[src/rtl/uart_rx_oversampled_if.sv]
// Receiver-side bundle for uart_rx_oversampled: line, configuration and delivered status.
// RX_BREAK_DETECT_EN adds break_detected.
interface uart_rx_oversampled_if;
   logic [1:0] baud_sel;
   logic [4:0] line_control_reg;
   logic       serial_in;
   logic [7:0] data_received;
   logic       data_valid;
   logic       parity_error;
   logic       framing_error;
   logic       active_flag_rx;
`ifdef RX_BREAK_DETECT_EN
   logic       break_detected;
`endif

   modport master (
      output baud_sel, line_control_reg, serial_in,
      input  data_received, data_valid, parity_error, framing_error, active_flag_rx
`ifdef RX_BREAK_DETECT_EN
      , input break_detected
`endif
   );

   modport slave (
      input  baud_sel, line_control_reg, serial_in,
      output data_received, data_valid, parity_error, framing_error, active_flag_rx
`ifdef RX_BREAK_DETECT_EN
      , output break_detected
`endif
   );
endinterface

[src/rtl/uart_rx_oversampled.sv]
// 16x-oversampled UART receiver, 3-sample majority vote per bit, parity/framing status.
// Define RX_BREAK_DETECT_EN to add break_detected and the break-wait state.
module uart_rx_oversampled #(
   parameter int unsigned CLK_FREQ   = 50_000_000,
   parameter int unsigned OVERSAMPLE = 16
) (
   input  logic                 clk,
   input  logic                 rst,
   uart_rx_oversampled_if.slave rx
);

   function automatic int unsigned div_for(input int unsigned baud);
      return (CLK_FREQ + (OVERSAMPLE / 2) * baud) / (OVERSAMPLE * baud);
   endfunction

   localparam int unsigned DIV0  = div_for(2400);
   localparam int unsigned DIV1  = div_for(4800);
   localparam int unsigned DIV2  = div_for(9600);
   localparam int unsigned DIV3  = div_for(19200);
   localparam int unsigned CNT_W = (DIV0 > 1) ? $clog2(DIV0) : 1;

   typedef enum logic [2:0] {
      S_IDLE, S_START, S_DATA, S_PARITY, S_STOP, S_STOP2, S_BREAK
   } state_t;

   state_t           r_state, w_next;
   logic             r_sync1, r_sync2, r_line_prev;
   logic             w_line, w_start_edge;
   logic [CNT_W-1:0] r_clk_cnt, w_div_m1, w_div_half;
   logic [3:0]       r_tick;
   logic [1:0]       r_baud;
   logic [4:0]       r_lcr;
   logic [2:0]       r_bit_cnt;
   logic [7:0]       r_shift;
   logic             r_par, r_pe, r_fe, r_s7, r_s8;
   logic             w_tick_end, w_mid, w_vote_pt, w_vote, w_last_bit;
   logic             w_deliver, w_brk_frame, w_brk_hold;
   logic [7:0]       r_data;
   logic             r_valid, r_pe_out, r_fe_out;

   assign w_line       = r_sync2;
   assign w_start_edge = r_line_prev & ~r_sync2;

   always_comb begin
      w_div_m1   = CNT_W'(DIV2 - 1);
      w_div_half = CNT_W'(DIV2 / 2);
      unique case (r_baud)
         2'b00: begin w_div_m1 = CNT_W'(DIV0 - 1); w_div_half = CNT_W'(DIV0 / 2); end
         2'b01: begin w_div_m1 = CNT_W'(DIV1 - 1); w_div_half = CNT_W'(DIV1 / 2); end
         2'b10: begin w_div_m1 = CNT_W'(DIV2 - 1); w_div_half = CNT_W'(DIV2 / 2); end
         2'b11: begin w_div_m1 = CNT_W'(DIV3 - 1); w_div_half = CNT_W'(DIV3 / 2); end
      endcase
   end

   // Samples are taken mid-tick at ticks 7 and 8; the vote is formed at tick 9.
   assign w_tick_end = (r_clk_cnt == w_div_m1);
   assign w_mid      = (r_clk_cnt == w_div_half);
   assign w_vote_pt  = w_mid && (r_tick == 4'd9);
   assign w_vote     = (r_s7 & r_s8) | (r_s7 & w_line) | (r_s8 & w_line);
   assign w_last_bit = (r_bit_cnt == {1'b1, r_lcr[1:0]});
   assign w_brk_hold = (r_state == S_BREAK) && !w_line;

`ifdef RX_BREAK_DETECT_EN
   logic r_zero, r_brk_pend, r_brk;
   assign w_brk_frame       = (r_state == S_STOP2) ? r_brk_pend : (r_zero & ~w_vote);
   assign rx.break_detected = r_brk;
`else
   assign w_brk_frame = 1'b0;
`endif

   always_comb begin
      w_next    = r_state;
      w_deliver = 1'b0;
      unique case (r_state)
         S_IDLE:   if (w_start_edge) w_next = S_START;
         S_START:  if (w_vote_pt) w_next = w_vote ? S_IDLE : S_DATA;
         S_DATA:   if (w_vote_pt && w_last_bit) w_next = r_lcr[3] ? S_PARITY : S_STOP;
         S_PARITY: if (w_vote_pt) w_next = S_STOP;
         S_STOP: begin
            if (w_vote_pt) begin
               if (r_lcr[2]) begin
                  w_next = S_STOP2;
               end else begin
                  w_deliver = 1'b1;
                  w_next    = w_brk_frame ? S_BREAK : S_IDLE;
               end
            end
         end
         S_STOP2: begin
            if (w_vote_pt) begin
               w_deliver = 1'b1;
               w_next    = w_brk_frame ? S_BREAK : S_IDLE;
            end
         end
         S_BREAK:  if (w_line && w_tick_end && (r_tick == 4'd15)) w_next = S_IDLE;
         default:  w_next = S_IDLE;
      endcase
   end

   always_ff @(posedge clk or posedge rst) begin
      if (rst) begin
         r_sync1     <= 1'b1;
         r_sync2     <= 1'b1;
         r_line_prev <= 1'b1;
         r_state     <= S_IDLE;
      end else begin
         r_sync1     <= rx.serial_in;
         r_sync2     <= r_sync1;
         r_line_prev <= r_sync2;
         r_state     <= w_next;
      end
   end

   // Break wait restarts the bit timer on every low sample so only a full high bit clears it.
   always_ff @(posedge clk or posedge rst) begin
      if (rst) begin
         r_clk_cnt <= '0;
         r_tick    <= '0;
      end else if ((r_state == S_IDLE) || w_brk_hold) begin
         r_clk_cnt <= '0;
         r_tick    <= '0;
      end else if (w_tick_end) begin
         r_clk_cnt <= '0;
         r_tick    <= r_tick + 1'b1;
      end else begin
         r_clk_cnt <= r_clk_cnt + 1'b1;
      end
   end

   always_ff @(posedge clk or posedge rst) begin
      if (rst) begin
         r_s7      <= 1'b1;
         r_s8      <= 1'b1;
         r_baud    <= '0;
         r_lcr     <= '0;
         r_shift   <= '0;
         r_bit_cnt <= '0;
         r_par     <= 1'b0;
         r_pe      <= 1'b0;
         r_fe      <= 1'b0;
      end else begin
         if (w_mid && (r_tick == 4'd7)) r_s7 <= w_line;
         if (w_mid && (r_tick == 4'd8)) r_s8 <= w_line;
         if ((r_state == S_IDLE) && w_start_edge) begin
            r_baud    <= rx.baud_sel;
            r_lcr     <= rx.line_control_reg;
            r_shift   <= '0;
            r_bit_cnt <= '0;
            r_par     <= 1'b0;
            r_pe      <= 1'b0;
            r_fe      <= 1'b0;
         end else if (w_vote_pt) begin
            if (r_state == S_DATA) begin
               r_shift[r_bit_cnt] <= w_vote;
               r_bit_cnt          <= r_bit_cnt + 1'b1;
               r_par              <= r_par ^ w_vote;
            end
            if (r_state == S_PARITY) r_pe <= r_par ^ w_vote ^ ~r_lcr[4];
            if (((r_state == S_STOP) || (r_state == S_STOP2)) && !w_vote) r_fe <= 1'b1;
         end
      end
   end

`ifdef RX_BREAK_DETECT_EN
   always_ff @(posedge clk or posedge rst) begin
      if (rst) begin
         r_zero     <= 1'b0;
         r_brk_pend <= 1'b0;
         r_brk      <= 1'b0;
      end else begin
         if ((r_state == S_IDLE) && w_start_edge) begin
            r_zero <= 1'b1;
         end else if (w_vote_pt && w_vote && ((r_state == S_DATA) || (r_state == S_PARITY))) begin
            r_zero <= 1'b0;
         end
         if (w_vote_pt && (r_state == S_STOP)) r_brk_pend <= r_zero & ~w_vote;
         if (w_deliver) begin
            r_brk <= w_brk_frame;
         end else if ((r_state == S_BREAK) && (w_next == S_IDLE)) begin
            r_brk <= 1'b0;
         end
      end
   end
`endif

   // The final stop vote is folded in directly since r_fe has not captured it yet.
   always_ff @(posedge clk or posedge rst) begin
      if (rst) begin
         r_data   <= '0;
         r_valid  <= 1'b0;
         r_pe_out <= 1'b0;
         r_fe_out <= 1'b0;
      end else begin
         r_valid <= w_deliver;
         if (w_deliver) begin
            r_data   <= r_shift;
            r_pe_out <= r_pe;
            r_fe_out <= r_fe | ~w_vote;
         end
      end
   end

   assign rx.data_received  = r_data;
   assign rx.data_valid     = r_valid;
   assign rx.parity_error   = r_pe_out;
   assign rx.framing_error  = r_fe_out;
   assign rx.active_flag_rx = (r_state == S_DATA) || (r_state == S_PARITY) ||
                              (r_state == S_STOP) || (r_state == S_STOP2);

endmodule

[src/flat_wrapper.sv]
// flat-port wrapper written by rule: the top's interface ports become plain ports
module uart_rx_oversampled_flat 
#(
   parameter int unsigned CLK_FREQ   = 50_000_000,
   parameter int unsigned OVERSAMPLE = 16
)
  (clk, rst, rx_baud_sel, rx_line_control_reg, rx_serial_in, rx_data_received, rx_data_valid, rx_parity_error, rx_framing_error, rx_active_flag_rx);
  uart_rx_oversampled_if rx_i ();
  input  logic clk;
  input  logic rst;
  input wire logic [$bits(rx_i.baud_sel)-1:0] rx_baud_sel;
  input wire logic [$bits(rx_i.line_control_reg)-1:0] rx_line_control_reg;
  input wire logic [$bits(rx_i.serial_in)-1:0] rx_serial_in;
  output wire logic [$bits(rx_i.data_received)-1:0] rx_data_received;
  output wire logic [$bits(rx_i.data_valid)-1:0] rx_data_valid;
  output wire logic [$bits(rx_i.parity_error)-1:0] rx_parity_error;
  output wire logic [$bits(rx_i.framing_error)-1:0] rx_framing_error;
  output wire logic [$bits(rx_i.active_flag_rx)-1:0] rx_active_flag_rx;
  assign rx_i.baud_sel = rx_baud_sel;
  assign rx_i.line_control_reg = rx_line_control_reg;
  assign rx_i.serial_in = rx_serial_in;
  assign rx_data_received = rx_i.data_received;
  assign rx_data_valid = rx_i.data_valid;
  assign rx_parity_error = rx_i.parity_error;
  assign rx_framing_error = rx_i.framing_error;
  assign rx_active_flag_rx = rx_i.active_flag_rx;
  uart_rx_oversampled #(.CLK_FREQ(CLK_FREQ), .OVERSAMPLE(OVERSAMPLE)) u_core (.clk(clk), .rst(rst), .rx(rx_i));
endmodule
[config.mk]
export PLATFORM = ihp-sg13g2
export DESIGN_NAME = uart_rx_oversampled_flat
export DESIGN_NICKNAME = d
export VERILOG_FILES = /design/src/rtl/uart_rx_oversampled_if.sv /design/src/rtl/uart_rx_oversampled.sv /design/src/flat_wrapper.sv
export SDC_FILE = /design/constraint.sdc
export NUM_CORES = 1
export LEC_CHECK = 0
export ABC_CLOCK_PERIOD_IN_PS = 3500
export BUFFER_PORTS_ARGS = -buffer_cell sg13g2_buf_2
export CORE_MARGIN = 25
export CORE_UTILIZATION = 43
export DETAILED_ROUTE_END_ITERATION = 8
export PLACE_DENSITY_LB_ADDON = 0.15
export SLEW_MARGIN = 25
export SYNTH_ARGS = -nofsm -noshare
export SYNTH_HDL_FRONTEND = slang
export SYNTH_SLANG_ARGS = --single-unit
[constraint.sdc]
create_clock -name clk -period 3.5 [get_ports clk]
set_clock_uncertainty 0.15 [all_clocks]
set_input_delay 0.525 -clock clk [delete_from_list [all_inputs] [get_ports clk]]
set_output_delay 0.525 -clock clk [all_outputs]
set_load 0.02 [all_outputs]
# Yosys cells after proc, flatten, opt, wreduce, memory -nomap -nowiden
# Cells that the tools add are included.
# word_totals
in_bits	10
elab_cells	126
output_inout_bits	12
reg_bits	55
# op_classes
n_eq_ne	23
bitwise	12
order_cmp	2
reduce_logical	28
addsub	3
mux	39
# ops
op	count
one-hot mux 11 bit (4 select lines)	2
2-to-1 mux 3 bit	12
2-to-1 mux 8 bit	3
== test 11 bit	2
2-to-1 mux 11 bit	2
one-hot mux 3 bit (7 select lines)	1
2-to-1 mux 1 bit	13
== test 4 bit, second input constant	3
inequality test 2 x 1 -> 1 bit, second input constant	6
adder 11 x 1 -> 11 bit, second input constant	1
logical AND 1 bit	10
nonzero test 2 bit	5
== test 3 bit, second input constant	3
bitwise mux 8 bit	1
2-to-1 mux 4 bit	2
AND reduction 7 bit	1
== test 3 x 2 -> 1 bit, second input constant	2
AND reduction 2 bit	3
logical OR 1 bit	5
adder 4 x 1 -> 4 bit, second input constant	1
AND 1 bit	4
== test 2 bit, second input constant	2
== test 4 x 3 -> 1 bit, second input constant	1
< comparator 3 x 4 -> 1 bit, second input constant	1
other kinds (15)	21

# Logic depth before layout (Yosys ltp)
# Gate-level depths: netlist of the first run.
# logic_depth
word_depth	8
ltp_mapped	8
depth_no_buf	6

# Worst setup path before layout of the first run
# OpenSTA, ideal clock, no wires.
# synth_path
path_kind	register to register
start	reg u_core.r_baud[0]
end	reg u_core.r_shift[0]
path_stages_with_launch	8
arrival_ps	1271
setup_slack_ps	1957
setup_time_ps	123
required_time_ps	3227
synth_period_minus_slack_ps	1543
path_buffers	2
path_cell_list	dfrbpq_1 > buf_8 > or4_1 > a22oi_1 > nand4_1 > buf_4 > nor4_2 > mux2_1
# synth_between
elab_chain_len	6
elab_cells_between_ends	9
cone_classes	4 x eq/ne; 1 x mux; 4 x reduce/logical
# synth_rtl
element	line_no	text
from (decl)	uart_rx_oversampled.sv:31	logic [1:0] r_baud;
from (signal assigned)	uart_rx_oversampled.sv:145	r_baud <= rx.baud_sel;
== test 2 bit, or another cell as far along	uart_rx_oversampled.sv:47	unique case (r_baud)
one-hot mux 11 bit (4 select lines) (*)	uart_rx_oversampled.sv:47	
== test 11 bit (*)	uart_rx_oversampled.sv:57	assign w_mid = (r_clk_cnt == w_div_half);
logical AND 1 bit (*)	uart_rx_oversampled.sv:58	assign w_vote_pt = w_mid && (r_tick == 4'd9);
nonzero test 2 bit (no line) (*)	n/a	
AND reduction 2 bit (no line) (*)	n/a	
to (signal, indexed assignment)	uart_rx_oversampled.sv:154	r_shift[r_bit_cnt] <= w_vote;
to (decl)	uart_rx_oversampled.sv:34	logic [7:0] r_shift;
# Mark *: on every way between the ends. The rest lies on a longest branch, timed or not. The select of a mux whose other input is x is not followed.
# A chain may end at the register's enable or synchronous reset.

# Worst setup path after layout of the first run
# layout_path
start	reg u_core.r_baud[0]
end	reg u_core.r_shift[3]
# Same word-level chain as after synthesis.

==> results of run 1 <==
[layer usage]
layer / track usage [%] / part of all wire (%) / vias up
Metal1: - / - / 1120
Metal2: 10.7 / 48 / 945
Metal3: 8.34 / 51 / 30
Metal4: 0 / 1.6 / 0
Metal5: 0 / 0 / -
[layout by cell type, fill, tap and decap left out, drive strengths merged]
cell	Yosys	layout
nand3b	2	2
nand4	12	12
and4	3	3
nor2	31	31
o21ai	12	12
or2	3	3
or4	1	1
nor3	3	3
dfrbpq	55	55
a21oi	12	12
a22oi	6	6
xnor2	9	9
and2	14	14
nor2b	8	8
xor2	10	10
nor4	6	6
a21o	2	2
nand2	16	16
nand2b	8	8
nand3	12	12
or3	3	3
a221oi	4	4
mux2	27	27
and3	3	3
buf	11	50
inv	13	14
[cell families (layout without fill, tap and decap cells)]
kind of cell / after synthesis / in the layout / synth area share (%)
multiplexers: 27 / 27 / 9.31
AO/OA/AOI/OAI: 36 / 36 / 6.96
AND/OR/NAND/NOR: 125 / 125 / 22.7
flip-flops: 55 / 55 / 51.2
buffers and inverters: 24 / 64 / 4.55
XOR/XNOR: 19 / 19 / 5.24
[area by class of cell]
cell class              instances  area [um^2]  share of cell area [%]
multi-input cells             207         2330                    41.8
repair buffers                 41          337                    6.06
clock buffers                   9          131                    2.35
flip-flops and latches         55         2690                    48.4
clock inverters                 1         5.44                  0.0978
inverters                      13         70.8                    1.27
[worst max-delay path, cell delays in order (launching register included)]
cell	delay [ns]
dfrbpq_1	0.24
buf_1	0.19
nor2b_1	0.14
nand4_1	0.20
a22oi_1	0.27
nand4_1	0.28
buf_1	0.22
or3_1	0.20
mux2_1	0.13
[registers in the layout, indices dropped and copies added (netlist names), 2 cells and up]
signal                   flops
u_core.r_state               3
u_core.r_baud                2
u_core.r_tick                4
u_core.r_lcr                 5
u_core.r_clk_cnt            11
u_core.r_bit_cnt             3
u_core.r_shift               8
u_core.rx.data_received      8
[final timing paths]
check,cells past startpoint,start,end
worst min register to register,0,u_core.r_sync1,u_core.r_sync2
min in group asynchronous,2,rst,u_core.r_lcr[4]
worst max-delay path,8,u_core.r_baud[0],u_core.r_shift[3]
worst max register to register,8,u_core.r_baud[0],u_core.r_shift[3]
worst min-delay path,0,u_core.r_sync1,u_core.r_sync2
max in group asynchronous,5,rst,u_core.rx.data_received[5]
[power breakdown]
group          internal [mW]  switching [mW]
clock                 0.0958           0.133
combinational         0.0957           0.127
sequential             0.935          0.0528
==> results.sh, run 1 <==
export IMPL_start_util_pct=45.2
export IMPL_p_per_area_nw_per_um2=259
export IMPL_critPathLaunchType="flip-flop"
export IMPL_io_buffers=21
export IMPL_hold_viol_final=0
export IMPL_wirelength_mm=8.43
export IMPL_maxSlewViolCount=0
export IMPL_max_clock_path_buffers=2
export IMPL_grt_max_degree=9
export IMPL_path_class="flip-flop to flip-flop"
export IMPL_final_area_um2=5560
export IMPL_ir_drop_mv=2.14
export IMPL_rows=28
export IMPL_synth_top_area_share_pct=51.2
export IMPL_core_area_um2=11600
export IMPL_die_y_um=161
export IMPL_netlist_area_um2=5260
export IMPL_status="complete, no violations"
export IMPL_postCtsSetupBuffers=0
export IMPL_dieArea_um2=25800
export IMPL_worst_slew_pin_slew_ns=0.361
export IMPL_drc=0
export IMPL_nWellTaps=0
export IMPL_instances_no_fill=326
export IMPL_ant_nets=0
export IMPL_antenna_found_initial=0
export IMPL_final_util_pct=47.8
export IMPL_syn_inst=286
export IMPL_grt_pass1_wl_mm=14.0
export IMPL_drive_above_1_share_pct=11.7
export IMPL_dr_wl_metal3_mm=4.27
export IMPL_synth_top_area_cell="dfrbpq_1"
export IMPL_drtPass1Iterations=4
export IMPL_fmaxAchievable_ghz=0.469
export IMPL_leakage_nw=398
export IMPL_fin_setup_tns_ns=0
export IMPL_fin_crit_ns=2.13
export IMPL_ys_seq_elements=55
export IMPL_wl_metal4_um=137
export IMPL_synth_most_common_cell="dfrbpq_1"
export IMPL_finalPower_mw=1.44
export IMPL_ios=22
export IMPL_viasPerCell=6.43
export IMPL_place_congestion=0.486
export IMPL_synth_commonest_cells="dfrbpq_1 (55), nor2_1 (30), mux2_1 (27)"
export IMPL_period_share_pct=60.9
export IMPL_htreeDepth=3
export IMPL_syn_nets=296
export IMPL_root_buffer="buf_4"
export IMPL_synthTopCellsByArea="dfrbpq_1 (51%), mux2_1 (9.3%), nor2_1 (4.1%)"
export IMPL_cp_arrival_ns=2.10
export IMPL_ys_types=33
export IMPL_clock_sinks=55
export IMPL_synthFlopType="dfrbpq_1"
export IMPL_seq_area_frac_synth_pct=51.2
export IMPL_cts_resized=0
export IMPL_place_area_um2=5430
export IMPL_avgSynthCellArea_um2=18.4
export IMPL_setup_slack_ns=1.37
export IMPL_critPathMaxFanout=8
export IMPL_overflow=0
export IMPL_antennaDiodeCount=0
export IMPL_drt_metal2_wl_mm=4.02
export IMPL_yosysWarnings=1
export IMPL_grt_pass1_vias=2273
export IMPL_relSlewSlack_pct=85.6
export IMPL_max_cap_violations=0
export IMPL_min_path_type="flip-flop to flip-flop"
export IMPL_drt_iter0_markers=113
export IMPL_clk_latency_ns=0.24
export IMPL_holdWs_ns=0.0524
export IMPL_postCtsHoldBufs=0
export IMPL_vias=2095
export IMPL_fp_dieW_um=161
export IMPL_path_clk_slew_ns=0.05
export IMPL_rsz0062_at_grt="no"
export IMPL_setup_viol_count_final=0
export IMPL_tritoncts="done"
export IMPL_end_kind="flip-flop"
export IMPL_nNetsFinal=337
export IMPL_area_growth_pct=5.80
export IMPL_dpl_cell_count=316
export IMPL_fillerInstances=704
export IMPL_worst_r2r_setup_slack_ns=1.37
export IMPL_required_ns=3.47
export IMPL_place_ws_ns=1.41
export IMPL_grt_use_total_pct=4.71
export IMPL_drv_fanout=0
export IMPL_cts_buffers=9
export IMPL_post_drt_wl_per_cell_um=25.8
export IMPL_dp_hpwl_mm=6.30
(Power assumes the default switching activity.)
==> run 2, diff against run 1 <==
--- a/config.mk
+++ b/config.mk
@@ -5,7 +5,7 @@
 export SDC_FILE = /design/constraint.sdc
 export NUM_CORES = 1
 export LEC_CHECK = 0
-export ABC_CLOCK_PERIOD_IN_PS = 3500
+export ABC_CLOCK_PERIOD_IN_PS = 1800
 export BUFFER_PORTS_ARGS = -buffer_cell sg13g2_buf_2
 export CORE_MARGIN = 25
 export CORE_UTILIZATION = 43
==> constraint.sdc (replaced) <==
create_clock -name clk -period 1.8 [get_ports clk]
set_clock_uncertainty 0.15 [all_clocks]
set_input_delay 0.27 -clock clk [delete_from_list [all_inputs] [get_ports clk]]
set_output_delay 0.27 -clock clk [all_outputs]
set_load 0.02 [all_outputs]
==> run 2 against run 1 <==
  * Sequential power increased by 94%
  * Register-to-register slack got worse by 1.2 ns
  * Combinational power increased by 110%
  * Non-clock buffer count increased by 14
  * First-iteration DRC count decreased by 13%
  * Worst hold slack got worse by 0.012 ns
  * Via count increased by 1.0%
  * Maximum frequency increased by 29%
  * Die area unchanged
  * Power increased by 96%
  * Global-route usage increased by 0.069 points
  * Setup slack got worse by 1.2 ns
  * Highest routed layer unchanged
==> results.sh, run 2 (synthesis results as in run 1) <==
export IMPL_drt_iter0_markers=98
export IMPL_fp_dieW_um=161
export IMPL_drv_fanout=0
export IMPL_cp_cell_sequence="nor2b_1 > nand4_1 > a221oi_1 > and4_1 > nand4_1 > mux2_1"
export IMPL_p_comb_share_pct=16.2
export IMPL_grt_pass1_vias=2329
export IMPL_largest_register="u_core.r_clk_cnt"
export IMPL_p_per_area_nw_per_um2=496
export IMPL_p_sw_share_pct=21.7
export IMPL_cp_slowest_cell="dfrbpq_1"
export IMPL_final_area_um2=5680
export IMPL_end_kind="flip-flop"
export IMPL_io_buffers=21
export IMPL_path_class="flip-flop to flip-flop"
export IMPL_wirelength_mm=8.54
export IMPL_place_congestion=0.489
export IMPL_clkPwrFrac_pct=15.6
export IMPL_ios=22
export IMPL_min_path_type="input pin to flip-flop"
export IMPL_critPathMaxFanout=7
export IMPL_cpMostUsedCell="nand4_1"
export IMPL_place_area_um2=5520
export IMPL_root_buffer="buf_4"
export IMPL_fin_crit_ns=1.66
export IMPL_hold_viol_final=0
export IMPL_setup_viol_count_final=0
export IMPL_largest_reg_flops=11
export IMPL_worst_slew_pin_slew_ns=0.312
export IMPL_die_y_um=161
export IMPL_overflow=0
export IMPL_mostFrequentLayoutCells="dfrbpq_1 (55), nor2_1 (30), mux2_1 (27), buf_2 (27), buf_1 (27)"
export IMPL_viasPerCell=6.22
export IMPL_tritoncts="done"
export IMPL_grt_pass1_wl_mm=14.2
export IMPL_drive_above_1_share_pct=12.6
export IMPL_maxSlewViolCount=0
export IMPL_core_area_um2=11600
export IMPL_ant_nets=0
export IMPL_fmaxAchievable_ghz=0.603
export IMPL_leakage_nw=392
export IMPL_grt_max_degree=9
export IMPL_dieArea_um2=25800
export IMPL_final_common_cell="dfrbpq_1"
export IMPL_nNetsFinal=351
export IMPL_required_ns=1.77
export IMPL_status="complete, no violations"
export IMPL_nWellTaps=0
export IMPL_p_int_mw=2.21
export IMPL_dp_hpwl_mm=6.70
export IMPL_slowest_delay_ns=0.26
export IMPL_max_cap_violations=0
export IMPL_relSlewSlack_pct=87.6
export IMPL_rows=28
export IMPL_vias=2116
export IMPL_post_drt_wl_per_cell_um=25.1
export IMPL_area_growth_pct=8.07
export IMPL_grt_use_total_pct=4.78
export IMPL_seqPwrFrac_pct=68.1
export IMPL_drc=0
export IMPL_htreeDepth=3
export IMPL_cts_resized=0
export IMPL_clock_sinks=55
export IMPL_period_share_pct=92.1
export IMPL_clk_latency_ns=0.23
export IMPL_drtPass1Iterations=4
export IMPL_fillerInstances=697
export IMPL_fin_setup_tns_ns=0
export IMPL_rsz0062_at_grt="no"
export IMPL_antennaDiodeCount=0
export IMPL_start_util_pct=45.2
export IMPL_max_clock_path_buffers=2
export IMPL_ir_drop_mv=2.91
export IMPL_cp_arrival_ns=1.63
export IMPL_finalPower_mw=2.82
export IMPL_antenna_found_initial=0
export IMPL_critPathLaunchType="flip-flop"
export IMPL_p_switching_mw=0.613
export IMPL_path_clk_slew_ns=0.05
export IMPL_cts_buffers=9
-- run 2: cell count changes in the layout (fill, tap and decap cells not counted), sizes merged --
cell and delta:
buf +13, dlygate4sd3 +1
-- run 2: metal layers --
metal	vias up	wire [um]	global-route usage, %	part of all wire [%]
Metal2	942	3980	10.4	47
Metal1	1148	-	-	-
Metal5	-	0	0	0
Metal4	0	142	0	1.7
Metal3	26	4410	8.82	52
-- run 2: path summary, 6_finish.rpt --
check                            startpoint                    endpoint  slack, ns  cells after the start
setup / recovery           u_core.r_baud[0]           u_core.r_shift[6]       0.14                      6
hold / removal               rx_baud_sel[1]            u_core.r_baud[1]       0.04                      3
setup reg to reg           u_core.r_baud[0]           u_core.r_shift[6]       0.14                      6
hold reg to reg              u_core.r_sync1              u_core.r_sync2       0.06                      0
max in group asynchronous               rst         u_core.r_clk_cnt[8]       0.85                      4
min in group asynchronous               rst  u_core.rx.data_received[1]       0.19                      2
-- run 2: critical path: cells and delay by family (launching register included) --
family | cells | cell delay (ns)
compound gates | 1 | 0.26
flops | 1 | 0.26
simple gates | 4 | 0.72
mux | 1 | 0.16
-- run 2: through the flow --
stage / hold WS (ns) / cells / setup slack [ns] / util [%]
final: 0.0407 / 340 / 0.143 / 48.9
after global routing: 0.0265 / 340 / 0.00949 / 48.9
after CTS: 0.0305 / 339 / 0.102 / 48.8
after detailed placement: 0.0466 / 328 / 0.134 / 47.5
after global placement: 0.0355 / 328 / 0.195 / 47.5
after floorplan: 0.0336 / 286 / 0.209 / -
-- run 2: power groups by stage --
stage	clock network (mW)	registers (mW)	logic, mW
2_1_floorplan	0	1.91	0.393
3_3_place_gp	0	1.94	0.451
3_5_place_dp	0	1.95	0.449
4_1_cts	0.458	1.92	0.453
5_1_grt	0.498	1.93	0.515
6_report	0.440	1.92	0.458
-- run 2: what timing repair did --
| action | 4_1_cts | 5_1_grt |
|---|---|---|
| hold endpoints to repair | 1 | 0 |
| endpoints found under the setup margin | 0 | 2 |
| setup buffers | 0 | 1 |
| hold buffers | 1 | 0 |
-- run 2: area by class of cell --
type | instances | area (um^2) | share of cell area [%]
flip-flops and latches | 55 | 2690 | 47.4
multi-input cells | 207 | 2330 | 40.9
repair buffers | 55 | 457 | 8.04
clock buffers | 9 | 131 | 2.30
inverters | 13 | 70.8 | 1.24
clock inverters | 1 | 5.44 | 0.0958
==> run 3, diff against run 2 <==
--- a/config.mk
+++ b/config.mk
@@ -5,7 +5,7 @@
 export SDC_FILE = /design/constraint.sdc
 export NUM_CORES = 1
 export LEC_CHECK = 0
-export ABC_CLOCK_PERIOD_IN_PS = 1800
+export ABC_CLOCK_PERIOD_IN_PS = 1950
 export BUFFER_PORTS_ARGS = -buffer_cell sg13g2_buf_2
 export CORE_MARGIN = 25
 export CORE_UTILIZATION = 43
==> constraint.sdc (replaced) <==
create_clock -name clk -period 1.95 [get_ports clk]
set_clock_uncertainty 0.15 [all_clocks]
set_input_delay 0.2925 -clock clk [delete_from_list [all_inputs] [get_ports clk]]
set_output_delay 0.2925 -clock clk [all_outputs]
set_load 0.02 [all_outputs]
==> run 3 against run 2 <==
  * Register-to-register slack better by 0.03 ns
  * Global-route usage increased by 0.11 points
  * Count of clock-buffer cells in the layout stayed put
  * Combinational power decreased by 8.3%
  * Core utilization down 0.36 points
  * Wire length increased by 1.4%
  * Final cell count down 1.5%
  * Maximum frequency is 6.6% lower
  * Die area did not move
  * Critical path type unchanged
  * Setup slack better by 0.032 ns
  * Cell area shrank 0.73%
  * Sequential power shrank 8%
==> results.sh, run 3 (synthesis results as in run 1) <==
export IMPL_cp_arrival_ns=1.75
export IMPL_ios=22
export IMPL_final_util_pct=48.5
export IMPL_start_util_pct=45.2
export IMPL_dieArea_um2=25800
export IMPL_dp_hpwl_mm=6.73
export IMPL_root_buffer="buf_4"
export IMPL_grt_pass1_wl_mm=14.5
export IMPL_final_common_cell="dfrbpq_1"
export IMPL_max_clock_path_buffers=2
export IMPL_ir_drop_mv=4.24
export IMPL_max_cap_violations=0
export IMPL_grt_max_degree=9
export IMPL_fillerInstances=690
export IMPL_drv_fanout=0
export IMPL_cp_num_buf_inv=1
export IMPL_rows=28
export IMPL_clock_sinks=55
export IMPL_largest_reg_flops=11
export IMPL_path_class="flip-flop to flip-flop"
export IMPL_fin_crit_ns=1.77
export IMPL_htreeDepth=3
export IMPL_antenna_found_initial=0
export IMPL_critPathLaunchType="flip-flop"
export IMPL_antennaDiodeCount=0
export IMPL_hold_viol_final=0
export IMPL_place_congestion=0.488
export IMPL_drtPass1Iterations=4
export IMPL_critPathTopFamily="simple AND/OR/NAND/NOR gates"
export IMPL_largest_register="u_core.r_clk_cnt"
export IMPL_fp_dieW_um=161
export IMPL_path_clk_slew_ns=0.05
export IMPL_worst_slew_pin_slew_ns=0.319
export IMPL_drc=0
export IMPL_rsz0062_at_grt="no"
export IMPL_post_drt_wl_per_cell_um=25.8
export IMPL_mostFrequentLayoutCells="dfrbpq_1 (55), nor2_1 (30), mux2_1 (27)"
export IMPL_tritoncts="done"
export IMPL_core_area_um2=11600
export IMPL_ant_nets=0
export IMPL_period_share_pct=91.0
export IMPL_area_growth_pct=7.28
export IMPL_vias=2113
export IMPL_leakage_nw=397
export IMPL_fmaxAchievable_ghz=0.563
export IMPL_nNetsFinal=346
export IMPL_cp_cell_sequence="nand2_1 > or4_1 > a221oi_1 > nand3_1 > or2_1 > buf_1 > mux2_1"
export IMPL_drt_iter0_markers=101
export IMPL_cts_resized=0
export IMPL_wirelength_mm=8.66
export IMPL_p_per_area_nw_per_um2=460
export IMPL_nWellTaps=0
export IMPL_min_path_type="flip-flop to flip-flop"
export IMPL_setup_viol_count_final=0
export IMPL_fin_setup_tns_ns=0
export IMPL_relSlewSlack_pct=87.3
export IMPL_maxSlewViolCount=0
export IMPL_clk_latency_ns=0.24
export IMPL_io_buffers=21
export IMPL_grt_use_total_pct=4.89
export IMPL_critPathMaxFanout=8
export IMPL_grt_pass1_vias=2339
export IMPL_worst_r2r_setup_slack_ns=0.18
export IMPL_cts_buffers=9
export IMPL_end_kind="flip-flop"
export IMPL_drive_above_1_share_pct=11.9
export IMPL_required_ns=1.92
export IMPL_die_y_um=161
export IMPL_status="complete, no violations"
export IMPL_overflow=0
export IMPL_cp_slowest_cell="dfrbpq_1"
export IMPL_viasPerCell=6.31
export IMPL_slowest_delay_ns=0.27
## run 3: worst reg2reg max path, stage delays in order (launching register included)
cell and delay, ns:
dfrbpq_1 0.27, nand2_1 0.08, or4_1 0.26, a221oi_1 0.22
nand3_1 0.13, or2_1 0.17, buf_1 0.20, mux2_1 0.18
## run 3: routing by layer
layer   routed length, um  track usage (%)  vias to the layer above
Metal3               4380             8.85                       13
Metal5                  0                0                        -
Metal4                 53                0                        0
Metal1                  -                -                     1141
Metal2               4220             10.9                      959
## run 3: power breakdown
part           total (mW)  internal [mW]  switching, mW
clock               0.410          0.172          0.237
sequential           1.77           1.68         0.0891
combinational       0.420          0.183          0.238
## run 3: what timing repair did
item,CTS,global route
hold buffers,1,0
setup buffers,0,0
hold endpoints to repair,1,0
## run 3: path summary, 6_finish.rpt
| check | from | endpoint | depth (start not counted) |
|---|---|---|---|
| worst max register to register | u_core.r_clk_cnt[1] | u_core.rx.data_received[0] | 7 |
| min in group asynchronous | rst | u_core.r_lcr[1] | 2 |
| worst max-delay path | u_core.r_clk_cnt[1] | u_core.rx.data_received[0] | 7 |
| worst min-delay path | u_core.r_sync1 | u_core.r_sync2 | 0 |
| worst min register to register | u_core.r_sync1 | u_core.r_sync2 | 0 |
| max in group asynchronous | rst | u_core.r_clk_cnt[4] | 4 |
## run 3: cell type report
type                       count  area (um^2)  share of cell area [%]
timing repair buffer          50          415                    7.36
clock inverter                 1         5.44                  0.0965
clock buffer                   9          131                    2.32
multi-input combinational    207         2330                    41.2
inverter                      13         70.8                    1.25
sequential                    55         2690                    47.7
## run 3: per-stage QoR
| stage | cell area [um^2] | hold WS, ns | power (mW) | setup WS [ns] | cells |
|---|---|---|---|---|---|
| global route | 5640 | 0.0452 | 2.72 | 0.0370 | 335 |
| floorplan | 5260 | 0.0336 | 2.13 | 0.336 | 286 |
| finish | 5640 | 0.0483 | 2.60 | 0.175 | 335 |
| detailed placement | 5490 | 0.0342 | 2.21 | 0.199 | 324 |
| CTS | 5640 | 0.0486 | 2.61 | 0.180 | 335 |
| global placement | 5490 | 0.0371 | 2.20 | 0.208 | 324 |
